===== src/rtl/program_counter_if.sv =====
// Fetch-sequencer bus: control inputs toward the program counter and its status outputs.
// The master side drives the decoded instruction controls; the slave side is the sequencer.
interface program_counter_if #(
  parameter int W = 10,
  parameter int C = 16
) ();
  logic         Start;
  logic         Halt;
  logic         BranchEn;
  logic         Flag;
  logic [W-1:0] Target;
  logic [W-1:0] ProgCtr;
  logic         Running;
  logic         Done;
  logic [C-1:0] InstCount;

  modport master (
    output Start, Halt, BranchEn, Flag, Target,
    input  ProgCtr, Running, Done, InstCount
  );

  modport slave (
    input  Start, Halt, BranchEn, Flag, Target,
    output ProgCtr, Running, Done, InstCount
  );
endinterface


===== src/rtl/program_counter.sv =====
// Instruction-fetch sequencer: steps or branches the PC once per cycle while running,
// frames execution with Start/Done, and keeps a saturating retired-instruction count.
module program_counter #(
  parameter int           W          = 10,
  parameter int           C          = 16,
  parameter logic [W-1:0] START_ADDR = '0
) (
  input  logic             Clk,
  input  logic             Reset,
  program_counter_if.slave bus
);

  typedef enum logic [1:0] {
    IDLE   = 2'd0,
    RUN    = 2'd1,
    HALTED = 2'd2
  } state_t;

  state_t       state_q, state_d;
  logic [W-1:0] pc_q, pc_d;
  logic [C-1:0] cnt_q, cnt_d;
  logic [C-1:0] cnt_inc;

  // Count of retired instructions holds at all-ones instead of wrapping.
  assign cnt_inc = (cnt_q == {C{1'b1}}) ? cnt_q : cnt_q + 1'b1;

  // NOTE: sequential state uses non-blocking assignments so every flop samples
  // pre-edge values regardless of process ordering.
  always_ff @(posedge Clk or posedge Reset) begin
    if (Reset) begin
      state_q <= IDLE;
      pc_q    <= START_ADDR;
      cnt_q   <= '0;
    end else begin
      state_q <= state_d;
      pc_q    <= pc_d;
      cnt_q   <= cnt_d;
    end
  end

  // NOTE: every signal written here gets a hold default first, so no branch
  // can leave one unassigned and infer a latch.
  always_comb begin
    state_d = state_q;
    pc_d    = pc_q;
    cnt_d   = cnt_q;
    unique case (state_q)
      IDLE, HALTED: begin
        if (bus.Start) begin
          state_d = RUN;
          pc_d    = START_ADDR;
          cnt_d   = '0;
        end
      end
      RUN: begin
        if (bus.Start) begin
          // Restart discards the instruction at the current PC without counting it.
          pc_d  = START_ADDR;
          cnt_d = '0;
        end else if (bus.Halt) begin
          state_d = HALTED;
          cnt_d   = cnt_inc;
        end else if (bus.BranchEn && bus.Flag) begin
          pc_d  = bus.Target;
          cnt_d = cnt_inc;
        end else begin
          pc_d  = pc_q + 1'b1;
          cnt_d = cnt_inc;
        end
      end
      default: state_d = IDLE;
    endcase
  end

  // Status flags decode straight from the state flops, so no input reaches an output.
  assign bus.ProgCtr   = pc_q;
  assign bus.InstCount = cnt_q;
  assign bus.Running   = (state_q == RUN);
  assign bus.Done      = (state_q == HALTED);

endmodule


===== src/flat_wrapper.sv =====
// flat-port wrapper written by rule: the top's interface ports become plain ports
module program_counter_flat 
#(
  parameter int           W          = 10,
  parameter int           C          = 16,
  parameter logic [W-1:0] START_ADDR = '0
)
  (Clk, Reset, bus_Start, bus_Halt, bus_BranchEn, bus_Flag, bus_Target, bus_ProgCtr, bus_Running, bus_Done, bus_InstCount);
  program_counter_if #(.W(W), .C(C)) bus_i ();
  input  logic Clk;
  input  logic Reset;
  input wire logic [$bits(bus_i.Start)-1:0] bus_Start;
  input wire logic [$bits(bus_i.Halt)-1:0] bus_Halt;
  input wire logic [$bits(bus_i.BranchEn)-1:0] bus_BranchEn;
  input wire logic [$bits(bus_i.Flag)-1:0] bus_Flag;
  input wire logic [$bits(bus_i.Target)-1:0] bus_Target;
  output wire logic [$bits(bus_i.ProgCtr)-1:0] bus_ProgCtr;
  output wire logic [$bits(bus_i.Running)-1:0] bus_Running;
  output wire logic [$bits(bus_i.Done)-1:0] bus_Done;
  output wire logic [$bits(bus_i.InstCount)-1:0] bus_InstCount;
  assign bus_i.Start = bus_Start;
  assign bus_i.Halt = bus_Halt;
  assign bus_i.BranchEn = bus_BranchEn;
  assign bus_i.Flag = bus_Flag;
  assign bus_i.Target = bus_Target;
  assign bus_ProgCtr = bus_i.ProgCtr;
  assign bus_Running = bus_i.Running;
  assign bus_Done = bus_i.Done;
  assign bus_InstCount = bus_i.InstCount;
  program_counter #(.W(W), .C(C), .START_ADDR(START_ADDR)) u_core (.Clk(Clk), .Reset(Reset), .bus(bus_i));
endmodule

===== config.mk =====
export PLATFORM = ihp-sg13g2
export DESIGN_NAME = program_counter_flat
export DESIGN_NICKNAME = d
export VERILOG_FILES = /design/src/rtl/program_counter_if.sv /design/src/rtl/program_counter.sv /design/src/flat_wrapper.sv
export SDC_FILE = /design/constraint.sdc
export NUM_CORES = 1
export LEC_CHECK = 0
export ABC_AREA = 1
export BUFFER_PORTS_ARGS = -buffer_cell sg13g2_buf_4
export CORE_MARGIN = 17
export CORE_UTILIZATION = 45
export DETAILED_ROUTE_END_ITERATION = 10
export PLACE_DENSITY = 0.7
export SLEW_MARGIN = 40
export SYNTH_ARGS = -nofsm -noshare
export SYNTH_HDL_FRONTEND = slang
export SYNTH_SLANG_ARGS = --single-unit

===== constraint.sdc =====
create_clock -name Clk -period 2 [get_ports Clk]
set_input_delay 0.5 -clock Clk [delete_from_list [all_inputs] [get_ports Clk]]
set_output_delay 0.5 -clock Clk [all_outputs]
set_load 0.02 [all_outputs]

[Word level (Yosys, flattened, before mapping)]
Cells that the tools add are included.
Word-level totals
  flip-flop bits (word level): 28
  word-level logic and storage cells: 33
Cells by class
  add/sub/neg operators: 2
  equality and inequality tests: 8
  mux-type cells: 13
  reductions and logical operators: 7
Operators with widths (count)
  $mux 16: 3
  $mux 10: 4
  $pmux 16 s2: 1
  $pmux 10 s2: 1
  $add 16x1->16 const B: 1
  $eq 16x16->1 const B: 1
  $add 10x1->10 const B: 1
  $reduce_and 3->1: 3
  $mux 2: 3
  $ne 2x2->1 const B: 3
  $ne 3x3->1 const B: 2
  $pmux 2 s2: 1
  $eq 2x1->1 const B: 1
  $eq 2x2->1 const B: 1
  $logic_not 2->1: 1
  $reduce_bool 2->1: 1
  $reduce_or 2->1: 1
  $logic_and 1x1->1: 1

[Logic depth before layout (Yosys ltp)]
Gate-level depths: netlist (run 1).
  depth in word-level cells: 5
  gate-level depth with buffers: 11
  gate-level depth less buffers: 10

[Worst setup path after synthesis (run 1)]
Ideal clock, no wire load.
  path type: register -> register
  start point: reg u_core.cnt_q[1] (netlist: u_core.bus.InstCount[1])
  end point: reg u_core.cnt_q[1] (netlist: u_core.bus.InstCount[1])
  library setup time: 119 ps
  data arrival time: 1442 ps
  path slack: 439 ps
  stages on the path, launching flop included: 12
  period minus slack after synthesis: 1561 ps
  path through: dfrbpq_1 > nand2_2 > nor3_2 > nand4_1 > nor3_2 > nand4_1 > nor3_2 > nand4_1 > nand2_2 > buf_8 > nand2_1 > nand2_1
Between the ends
  longest elaborated chain between the ends: 4
RTL lines
  start: declaration: RTL line program_counter.sv:21  | logic [C-1:0] cnt_q, cnt_d;
  start signal: assignment: RTL line program_counter.sv:37  | cnt_q <= cnt_d;
  $add 16x1->16: RTL line program_counter.sv:25  | assign cnt_inc = (cnt_q == {C{1'b1}}) ? cnt_q : cnt_q + 1'b1;
  $mux 16: RTL line program_counter.sv:25
  $mux 16: RTL line program_counter.sv:56  | if (bus.Start) begin
  $pmux 16 s2: RTL line program_counter.sv:47  | unique case (state_q)
Parallel ways exist; a longest one is shown, timed or not. The select of a mux whose other input is x is not followed.
A chain may end at the register's enable or synchronous reset.

[Worst setup path in the final report (run 1)]
  start point: reg u_core.cnt_q[1] (netlist: u_core.bus.InstCount[1])
  end point: reg u_core.cnt_q[4] (netlist: u_core.bus.InstCount[4])
Same word-level chain as after synthesis.

==> results of run 1 <==
## layer usage
layer / track usage (%) / wire, µm / vias up
Metal1: - / - / 796
Metal2: 14.9 / 2960 / 628
Metal3: 9.81 / 2380 / 6
Metal4: 0 / 26 / 0
Metal5: 0 / 0 / -
## layout make-up
cell class	count	area share (%)
Sequential cell	28	38.6
Inverter	37	5.67
Clock buffer	5	2.04
Timing Repair Buffer	58	20.7
Multi-Input combinational cell	133	33.0
## metrics by stage
step | hold slack, ns | util, % | total power (µW) | worst slack (ns)
CTS | 0.310 | 59.9 | 1390 | 0.175
finish | 0.307 | 60.1 | 1380 | 0.206
detailed placement | 0.295 | 58.7 | 1190 | 0.200
floorplan | 0.333 | - | 1050 | 0.439
global placement | 0.293 | 58.7 | 1180 | 0.329
global route | 0.325 | 60.1 | 1440 | 0.0530
## cells in the final DEF (no fill, tap or decap), drive strengths merged
master	Yosys	routed
nand4	3	3
a21o	4	4
a221oi	5	5
nor2	12	12
a21oi	13	13
nor3	6	6
nor2b	1	1
nand3	13	13
a22oi	3	3
dfrbpq	28	28
inv	37	37
nand2b	8	8
o21ai	13	13
nand2	52	52
buf	5	63
## path summary, 6_finish.rpt
path	cells after the start	to	startpoint	slack, ns
max	12	u_core.bus.InstCount[4]$_DFFE_PP0P_	u_core.bus.InstCount[1]$_DFFE_PP0P_	0.21
min	2	u_core.bus.InstCount[3]$_DFFE_PP0P_	u_core.bus.InstCount[3]$_DFFE_PP0P_	0.31
max reg2reg	12	u_core.bus.InstCount[4]$_DFFE_PP0P_	u_core.bus.InstCount[1]$_DFFE_PP0P_	0.21
min reg2reg	2	u_core.bus.InstCount[3]$_DFFE_PP0P_	u_core.bus.InstCount[3]$_DFFE_PP0P_	0.31
max in group asynchronous	4	u_core.bus.InstCount[9]$_DFFE_PP0P_	Reset	0.93
min in group asynchronous	2	u_core.state_q[1]$_DFFE_PP0P_	Reset	0.63
## where the power goes
part	total [µW]	switching (µW)	internal, µW
logic	293	165	127
registers	882	31.9	850
clock network	201	108	92.5
total	1380	305	1070
## what timing repair did
action | CTS | global route
setup buffers | 0 | 1
endpoints found under the hold margin | 0 | 0
hold buffers | 0 | 0
endpoints found under the setup margin | 0 | 8
## kinds of logic after synthesis
family                 Yosys count  share of synthesized area, %
AO/OA/AOI/OAI                   38                          14.0
AND/OR/NAND/NOR                 95                          27.9
flip-flops                      28                          49.0
buffers and inverters           42                          9.08
## registers in the layout (all words and copies together) (netlist names)
signal	cells
u_core.bus.InstCount	16
u_core.bus.ProgCtr	10
u_core.state_q	2
## critical path, stage by stage, from the launching register on
cell	delay [ns]
dfrbpq_1	0.22
nand2_2	0.09
nor3_2	0.09
nand4_1	0.21
nor3_2	0.12
nand4_1	0.13
buf_2	0.12
nor3_2	0.15
nand4_1	0.17
nand2_2	0.10
buf_1	0.16
nand2_1	0.07
nand2_1	0.04
==> impl_metrics.env, run 1 <==
export IMPL_drtIter0Drc=76
export IMPL_drv_fanout=0
export IMPL_critPathMaxFanout=6
export IMPL_multi_input_comb_area_um2=1170
export IMPL_diodes=0
export IMPL_die_area_um2=12700
export IMPL_gp_congestion=0.489
export IMPL_peakVddDrop_mv=6.42
export IMPL_cts_buffers=5
export IMPL_cts_root_buffer="buf_4"
export IMPL_n_fill_cell=319
export IMPL_max_cap_violations=0
export IMPL_fmax_ghz=0.557
export IMPL_synth_distinct_cells=18
export IMPL_setup_viol=0
export IMPL_synth_top_area_share_pct=49.0
export IMPL_layout_cells_non_filler=261
export IMPL_final_area_um2=3550
export IMPL_skew_ns=0.00198
export IMPL_cellLeakagePower_uw=0.170
export IMPL_cts_sinks=28
export IMPL_synth_area_um2=2800
export IMPL_yosys_top_cells_count="50 x nand2_1, 37 x inv_1, 28 x dfrbpq_1"
export IMPL_post_drt_wl_per_cell_um=20.5
export IMPL_synth_ff_type="dfrbpq_1"
export IMPL_outcome="completed"
export IMPL_hold_viol_final=0
export IMPL_yosysMostFrequentCell="nand2_1"
export IMPL_tns_ns=0
export IMPL_slew_headroom_pct=90.8
export IMPL_hpwlAfterDp_um=4280
export IMPL_area_growth_pct=27.0
export IMPL_critPathArrivalTime_ns=1.87
export IMPL_tritoncts="done"
export IMPL_numPortBuffers=43
export IMPL_yosys_top_cells_area="dfrbpq_1 49%, nand2_1 13%, inv_1 7.2%"
export IMPL_grt_pass1_vias=1477
export IMPL_drv_slew=0
export IMPL_syn_nets=219
export IMPL_initial_core_util_pct=47.3
export IMPL_area_sequential_um2=1370
export IMPL_yosysWarnings=1
export IMPL_period_share_pct=89.7
export IMPL_synth_cells=203
export IMPL_grt_pass1_wl_um=8600
export IMPL_coreArea_um2=5910
export IMPL_well_tap_count=0
export IMPL_viasPerCell=5.48
export IMPL_antenna_left=0
export IMPL_insertion_delay_ns=0.19
export IMPL_grt_usage_pct=6.02
export IMPL_dpl_instance_area_um2=3470
export IMPL_timing_worst_setup_path_type="reg2reg"
export IMPL_grt_start_max_net_pins=9
export IMPL_clk_pin_slew_ns=0.05
export IMPL_wl_um=5360
export IMPL_die_w_um=113
export IMPL_tightest_slew_ns=0.231
export IMPL_die_h_um=113
export IMPL_yosys_area_top_type="dfrbpq_1"
export IMPL_overflow=0
export IMPL_rsz0062_at_grt="false"
export IMPL_io_pins=44
export IMPL_htreeDepth=2
export IMPL_period_minus_slack_ns=1.79
export IMPL_powerDensity_nw_per_um2=387
export IMPL_hold_class="reg2reg"
export IMPL_post_synth_cell_area_avg_um2=13.8
export IMPL_clockBufferDepth=2
export IMPL_ys_ff_latch=28
export IMPL_core_rowCount=20
export IMPL_cts_repair_resized=0
export IMPL_seq_area_frac_synth_pct=49.0
export IMPL_antenna_found_initial=0
export IMPL_cp_start_kind="flip-flop"
export IMPL_drc=0
export IMPL_dp_cells=255
export IMPL_vias=1430
export IMPL_end_kind="flip-flop"
export IMPL_required_ns=2.08
export IMPL_nets=279
export IMPL_dr_pass1_iters=4
export IMPL_drive_gt1_share_pct=21.1
No activity file was read; power rests on OpenSTA's default activity.
==> run 2, diff against run 1 <==
Settings changed: BUFFER_PORTS_ARGS -buffer_cell sg13g2_buf_4 to unset, DONT_BUFFER_PORTS set to 1, PLACE_DENSITY 0.7 to unset.
==> impl_metrics.env, run 2 (synthesis results as in run 1) <==
export IMPL_outcome="completed"
export IMPL_skew_ns=0.00411
export IMPL_powerDensity_nw_per_um2=437
export IMPL_period_minus_slack_ns=1.84
export IMPL_numPortBuffers=0
export IMPL_nets=240
export IMPL_regToRegStartpoint="u_core.bus.InstCount[2]$_DFFE_PP0P_"
export IMPL_hold_viol_final=0
export IMPL_hpwlAfterDp_um=4280
export IMPL_drv_slew=0
export IMPL_coreArea_um2=5910
export IMPL_dr_pass1_iters=4
export IMPL_largest_reg_flops=16
export IMPL_diodes=0
export IMPL_cp_startpoint="u_core.bus.InstCount[2]$_DFFE_PP0P_"
export IMPL_tritoncts="done"
export IMPL_cellLeakagePower_uw=0.193
export IMPL_n_fill_cell=357
export IMPL_clockBufferDepth=2
export IMPL_hold_start="u_core.bus.InstCount[7]$_DFFE_PP0P_"
export IMPL_cts_sinks=28
export IMPL_initial_core_util_pct=47.3
export IMPL_critPathArrivalTime_ns=1.92
export IMPL_die_h_um=113
export IMPL_grt_start_max_net_pins=9
export IMPL_drive_gt1_share_pct=5.41
export IMPL_gp_congestion=0.527
export IMPL_io_pins=44
export IMPL_grt_usage_pct=6.00
export IMPL_area_growth_pct=5.97
export IMPL_insertion_delay_ns=0.19
export IMPL_end_kind="flip-flop"
export IMPL_die_w_um=113
export IMPL_cp_start_kind="flip-flop"
export IMPL_drtIter0Drc=70
export IMPL_tns_ns=0
export IMPL_most_common_layout_cells="50 x nand2_1, 37 x inv_1, 28 x dfrbpq_1"
export IMPL_drv_fanout=0
export IMPL_setup_viol=0
export IMPL_cts_buffers=5
export IMPL_required_ns=2.08
export IMPL_post_drt_wl_per_cell_um=23.7
export IMPL_layout_commonest_cell="nand2_1"
export IMPL_tightest_slew_ns=0.285
export IMPL_overflow=0
export IMPL_max_cap_violations=0
export IMPL_vias=1340
export IMPL_htreeDepth=2
export IMPL_well_tap_count=0
export IMPL_cts_repair_resized=0
export IMPL_setup_slack_ns=0.162
export IMPL_hold_class="reg2reg"
export IMPL_wl_um=5270
export IMPL_viasPerCell=6.04
export IMPL_fmax_ghz=0.544
export IMPL_grt_pass1_vias=1341
export IMPL_core_rowCount=20
export IMPL_clk_pin_slew_ns=0.05
export IMPL_peakVddDrop_mv=7.10
export IMPL_antenna_left=0
export IMPL_antenna_found_initial=0
export IMPL_timing_worst_setup_path_type="reg2reg"
export IMPL_slew_headroom_pct=88.6
export IMPL_die_area_um2=12700
export IMPL_dp_cells=213
export IMPL_drc=0
export IMPL_grt_pass1_wl_um=8340
export IMPL_period_share_pct=91.9
export IMPL_critPathMaxFanout=8
export IMPL_layout_cells_non_filler=222
export IMPL_dp_slack_ns=0.121
export IMPL_cts_root_buffer="buf_4"
==> run 2: per-stage QoR <==
stage / power (µW) / instance area (µm²) / hold slack [ns] / util (%)
2_1_floorplan: 1050 / 2800 / 0.333 / -
3_3_place_gp: 1100 / 2860 / 0.365 / 48.3
3_5_place_dp: 1110 / 2860 / 0.365 / 48.3
4_1_cts: 1310 / 2930 / 0.379 / 49.5
5_1_grt: 1360 / 2960 / 0.407 / 50.1
6_report: 1300 / 2960 / 0.376 / 50.1
==> run 2: path summary, 6_finish.rpt <==
kind,end,slack [ns],cells past startpoint
worst min register to register,u_core.bus.InstCount[7]$_DFFE_PP0P_,0.38,2
min in group asynchronous,u_core.bus.ProgCtr[2]$_DFFE_PP0P_,0.58,1
worst max-delay path,u_core.bus.InstCount[3]$_DFFE_PP0P_,0.16,12
worst min-delay path,u_core.bus.InstCount[7]$_DFFE_PP0P_,0.38,2
max in group asynchronous,u_core.bus.ProgCtr[8]$_DFFE_PP0P_,0.93,3
worst max register to register,u_core.bus.InstCount[3]$_DFFE_PP0P_,0.16,12
==> run 2: worst max-delay path, cell delays in order, from the launching register on <==
cell and delay [ns]:
dfrbpq_1 0.27, inv_1 0.10, nor3_2 0.12, nand4_1 0.13
buf_4 0.12, nor3_2 0.09, nand4_1 0.18, nor3_2 0.16
nand4_1 0.15, nand2_2 0.09, buf_1 0.17, nand2_1 0.09
nand2_1 0.05
==> run 2: area by class of cell <==
type | count | area (µm²) | share of cell area (%)
inverter | 37 | 201 | 6.79
multi-input combinational | 133 | 1170 | 39.5
timing repair buffer | 19 | 147 | 4.96
clock buffer | 5 | 72.6 | 2.45
sequential | 28 | 1370 | 46.3
==> run 2: metal layers <==
layer,GRT usage [%],part of all wire (%),wire length (µm)
Metal5,0,0,0
Metal4,0,2.8,147
Metal3,10.3,47,2470
Metal2,14.2,50,2650
==> run 2: repair_timing <==
item                                    in CTS  in global routing
endpoints found under the setup margin       0                 12
hold buffers                                 0                  0
setup buffers                                0                  4
==> run 2: where the power goes <==
part	total (µW)	internal, µW	switching [µW]
Clock	201	92.5	109
Sequential	914	850	63.8
Combinational	181	55.0	126
Total	1300	998	299
==> run 3, diff against run 2 <==
Settings changed: REMOVE_ABC_BUFFERS set to 1, SETUP_SLACK_MARGIN set to 0.2.
==> impl_metrics.env, run 3 (synthesis results as in run 1) <==
export IMPL_powerDensity_nw_per_um2=440
export IMPL_overflow=0
export IMPL_p_total_uw=1300
export IMPL_regToRegStartpoint="u_core.bus.InstCount[1]$_DFFE_PP0P_"
export IMPL_final_area_um2=2940
export IMPL_period_share_pct=81.9
export IMPL_drc=0
export IMPL_required_ns=2.07
export IMPL_io_pins=44
export IMPL_cts_buffers=5
export IMPL_gp_congestion=0.510
export IMPL_insertion_delay_ns=0.19
export IMPL_area_growth_pct=5.25
export IMPL_cpPeakStageDelay_ns=0.24
export IMPL_numPortBuffers=0
export IMPL_die_area_um2=12700
export IMPL_layout_commonest_cell="nand2_1"
export IMPL_fin_util_pct=49.8
export IMPL_peakVddDrop_mv=3.63
export IMPL_largest_reg_flops=16
export IMPL_fmax_ghz=0.610
export IMPL_tns_ns=0
export IMPL_vias=1329
export IMPL_period_minus_slack_ns=1.64
export IMPL_post_drt_wl_per_cell_um=23.6
export IMPL_cp_startpoint="u_core.bus.InstCount[1]$_DFFE_PP0P_"
export IMPL_grt_usage_pct=6.06
export IMPL_drive_gt1_share_pct=7.31
export IMPL_grt_pass1_vias=1359
export IMPL_setup_viol=0
export IMPL_hold_class="reg2reg"
export IMPL_tritoncts="done"
export IMPL_core_rowCount=20
export IMPL_die_w_um=113
export IMPL_critPathArrivalTime_ns=1.71
export IMPL_cts_root_buffer="buf_4"
export IMPL_nets=237
export IMPL_critPathMaxFanout=8
export IMPL_coreArea_um2=5910
export IMPL_hpwlAfterDp_um=4140
export IMPL_cts_hold_fix_buffers=0
export IMPL_antenna_found_initial=0
export IMPL_dpl_instance_area_um2=2830
export IMPL_timing_worst_setup_path_type="reg2reg"
export IMPL_end_kind="flip-flop"
export IMPL_drtIter0Drc=80
export IMPL_max_cap_violations=0
export IMPL_slew_headroom_pct=88.4
export IMPL_drv_slew=0
export IMPL_skew_ns=0.00521
export IMPL_hold_slack_ns=0.337
export IMPL_wl_um=5180
export IMPL_drv_fanout=0
export IMPL_well_tap_count=0
export IMPL_rsz0062_at_grt="false"
export IMPL_most_common_layout_cells="50 x nand2_1, 37 x inv_1, 24 x dfrbpq_1"
export IMPL_clk_pin_slew_ns=0.05
export IMPL_grt_start_max_net_pins=9
export IMPL_dr_pass1_iters=4
export IMPL_initial_core_util_pct=47.3
export IMPL_clockBufferDepth=2
export IMPL_htreeDepth=2
export IMPL_cellLeakagePower_uw=0.194
export IMPL_diodes=0
export IMPL_grt_pass1_wl_um=8540
export IMPL_die_h_um=113
export IMPL_outcome="completed"
export IMPL_cp_start_kind="flip-flop"
export IMPL_hold_start="u_core.bus.InstCount[2]$_DFFE_PP0P_"
export IMPL_cts_sinks=28
export IMPL_hold_viol_final=0
export IMPL_antenna_left=0
export IMPL_tightest_slew_ns=0.291
export IMPL_viasPerCell=6.07
export IMPL_crit_slowest_cell="dfrbpq_2"
export IMPL_crit_chain="nand2_2 > nor3_2 > nand4_1 > nor3_2 > nand4_1 > nor3_2 > nand4_1 > nand2_2 > buf_2 > nand2_1 > nand2_1"
-- run 3: cell count changes in the layout (fill, tap and decap cells not counted), sizes merged --
| cell | before | now |
|---|---|---|
| buf | 24 | 21 |
-- run 3: cell type report --
class	count	area, µm²
inverter	37	201
sequential	28	1380
timing repair buffer	16	120
fill	365	2970
clock buffer	5	72.6
multi-input combinational	133	1170
-- run 3: where the power goes --
part	switching [µW]	internal, µW
logic	112	52.5
clock network	111	92.5
registers	74.8	853
-- run 3: critical path, delay by kind of cell, from the launching register on --
family / cells / cell delay, ns
buffers and inverters: 1 / 0.13
flip-flops: 1 / 0.24
AND/OR/NAND/NOR: 10 / 1.16
-- run 3: repair_timing --
action / in CTS / in global routing
resized for setup: 0 / 6
setup endpoints to repair: 12 / 14
setup buffers: 1 / 3
pin swaps: 0 / 1
-- run 3: routing by layer --
layer / routed length (µm) / vias up / global-route usage [%]
Metal3: 2320 / 20 / 9.55
Metal2: 2790 / 602 / 15.4
Metal1: - / 707 / -
Metal5: 0 / - / 0
Metal4: 72 / 0 / 0
-- run 3: path summary, 6_finish.rpt --
kind / cells after the start / to / slack, ns
max: 11 / u_core.bus.InstCount[5]$_DFFE_PP0P_ / 0.36
max reg2reg: 11 / u_core.bus.InstCount[5]$_DFFE_PP0P_ / 0.36
min: 2 / u_core.bus.InstCount[2]$_DFFE_PP0P_ / 0.34
max in group asynchronous: 2 / u_core.bus.ProgCtr[7]$_DFFE_PP0P_ / 1.10
min reg2reg: 2 / u_core.bus.InstCount[2]$_DFFE_PP0P_ / 0.34
min in group asynchronous: 1 / u_core.bus.ProgCtr[8]$_DFFE_PP0P_ / 0.60
-- run 3: stage by stage --
step,std cells,setup WS (ns)
2_1_floorplan,198,0.464
3_3_place_gp,210,0.259
3_5_place_dp,210,0.188
4_1_cts,216,0.250
5_1_grt,219,0.213
6_report,219,0.361
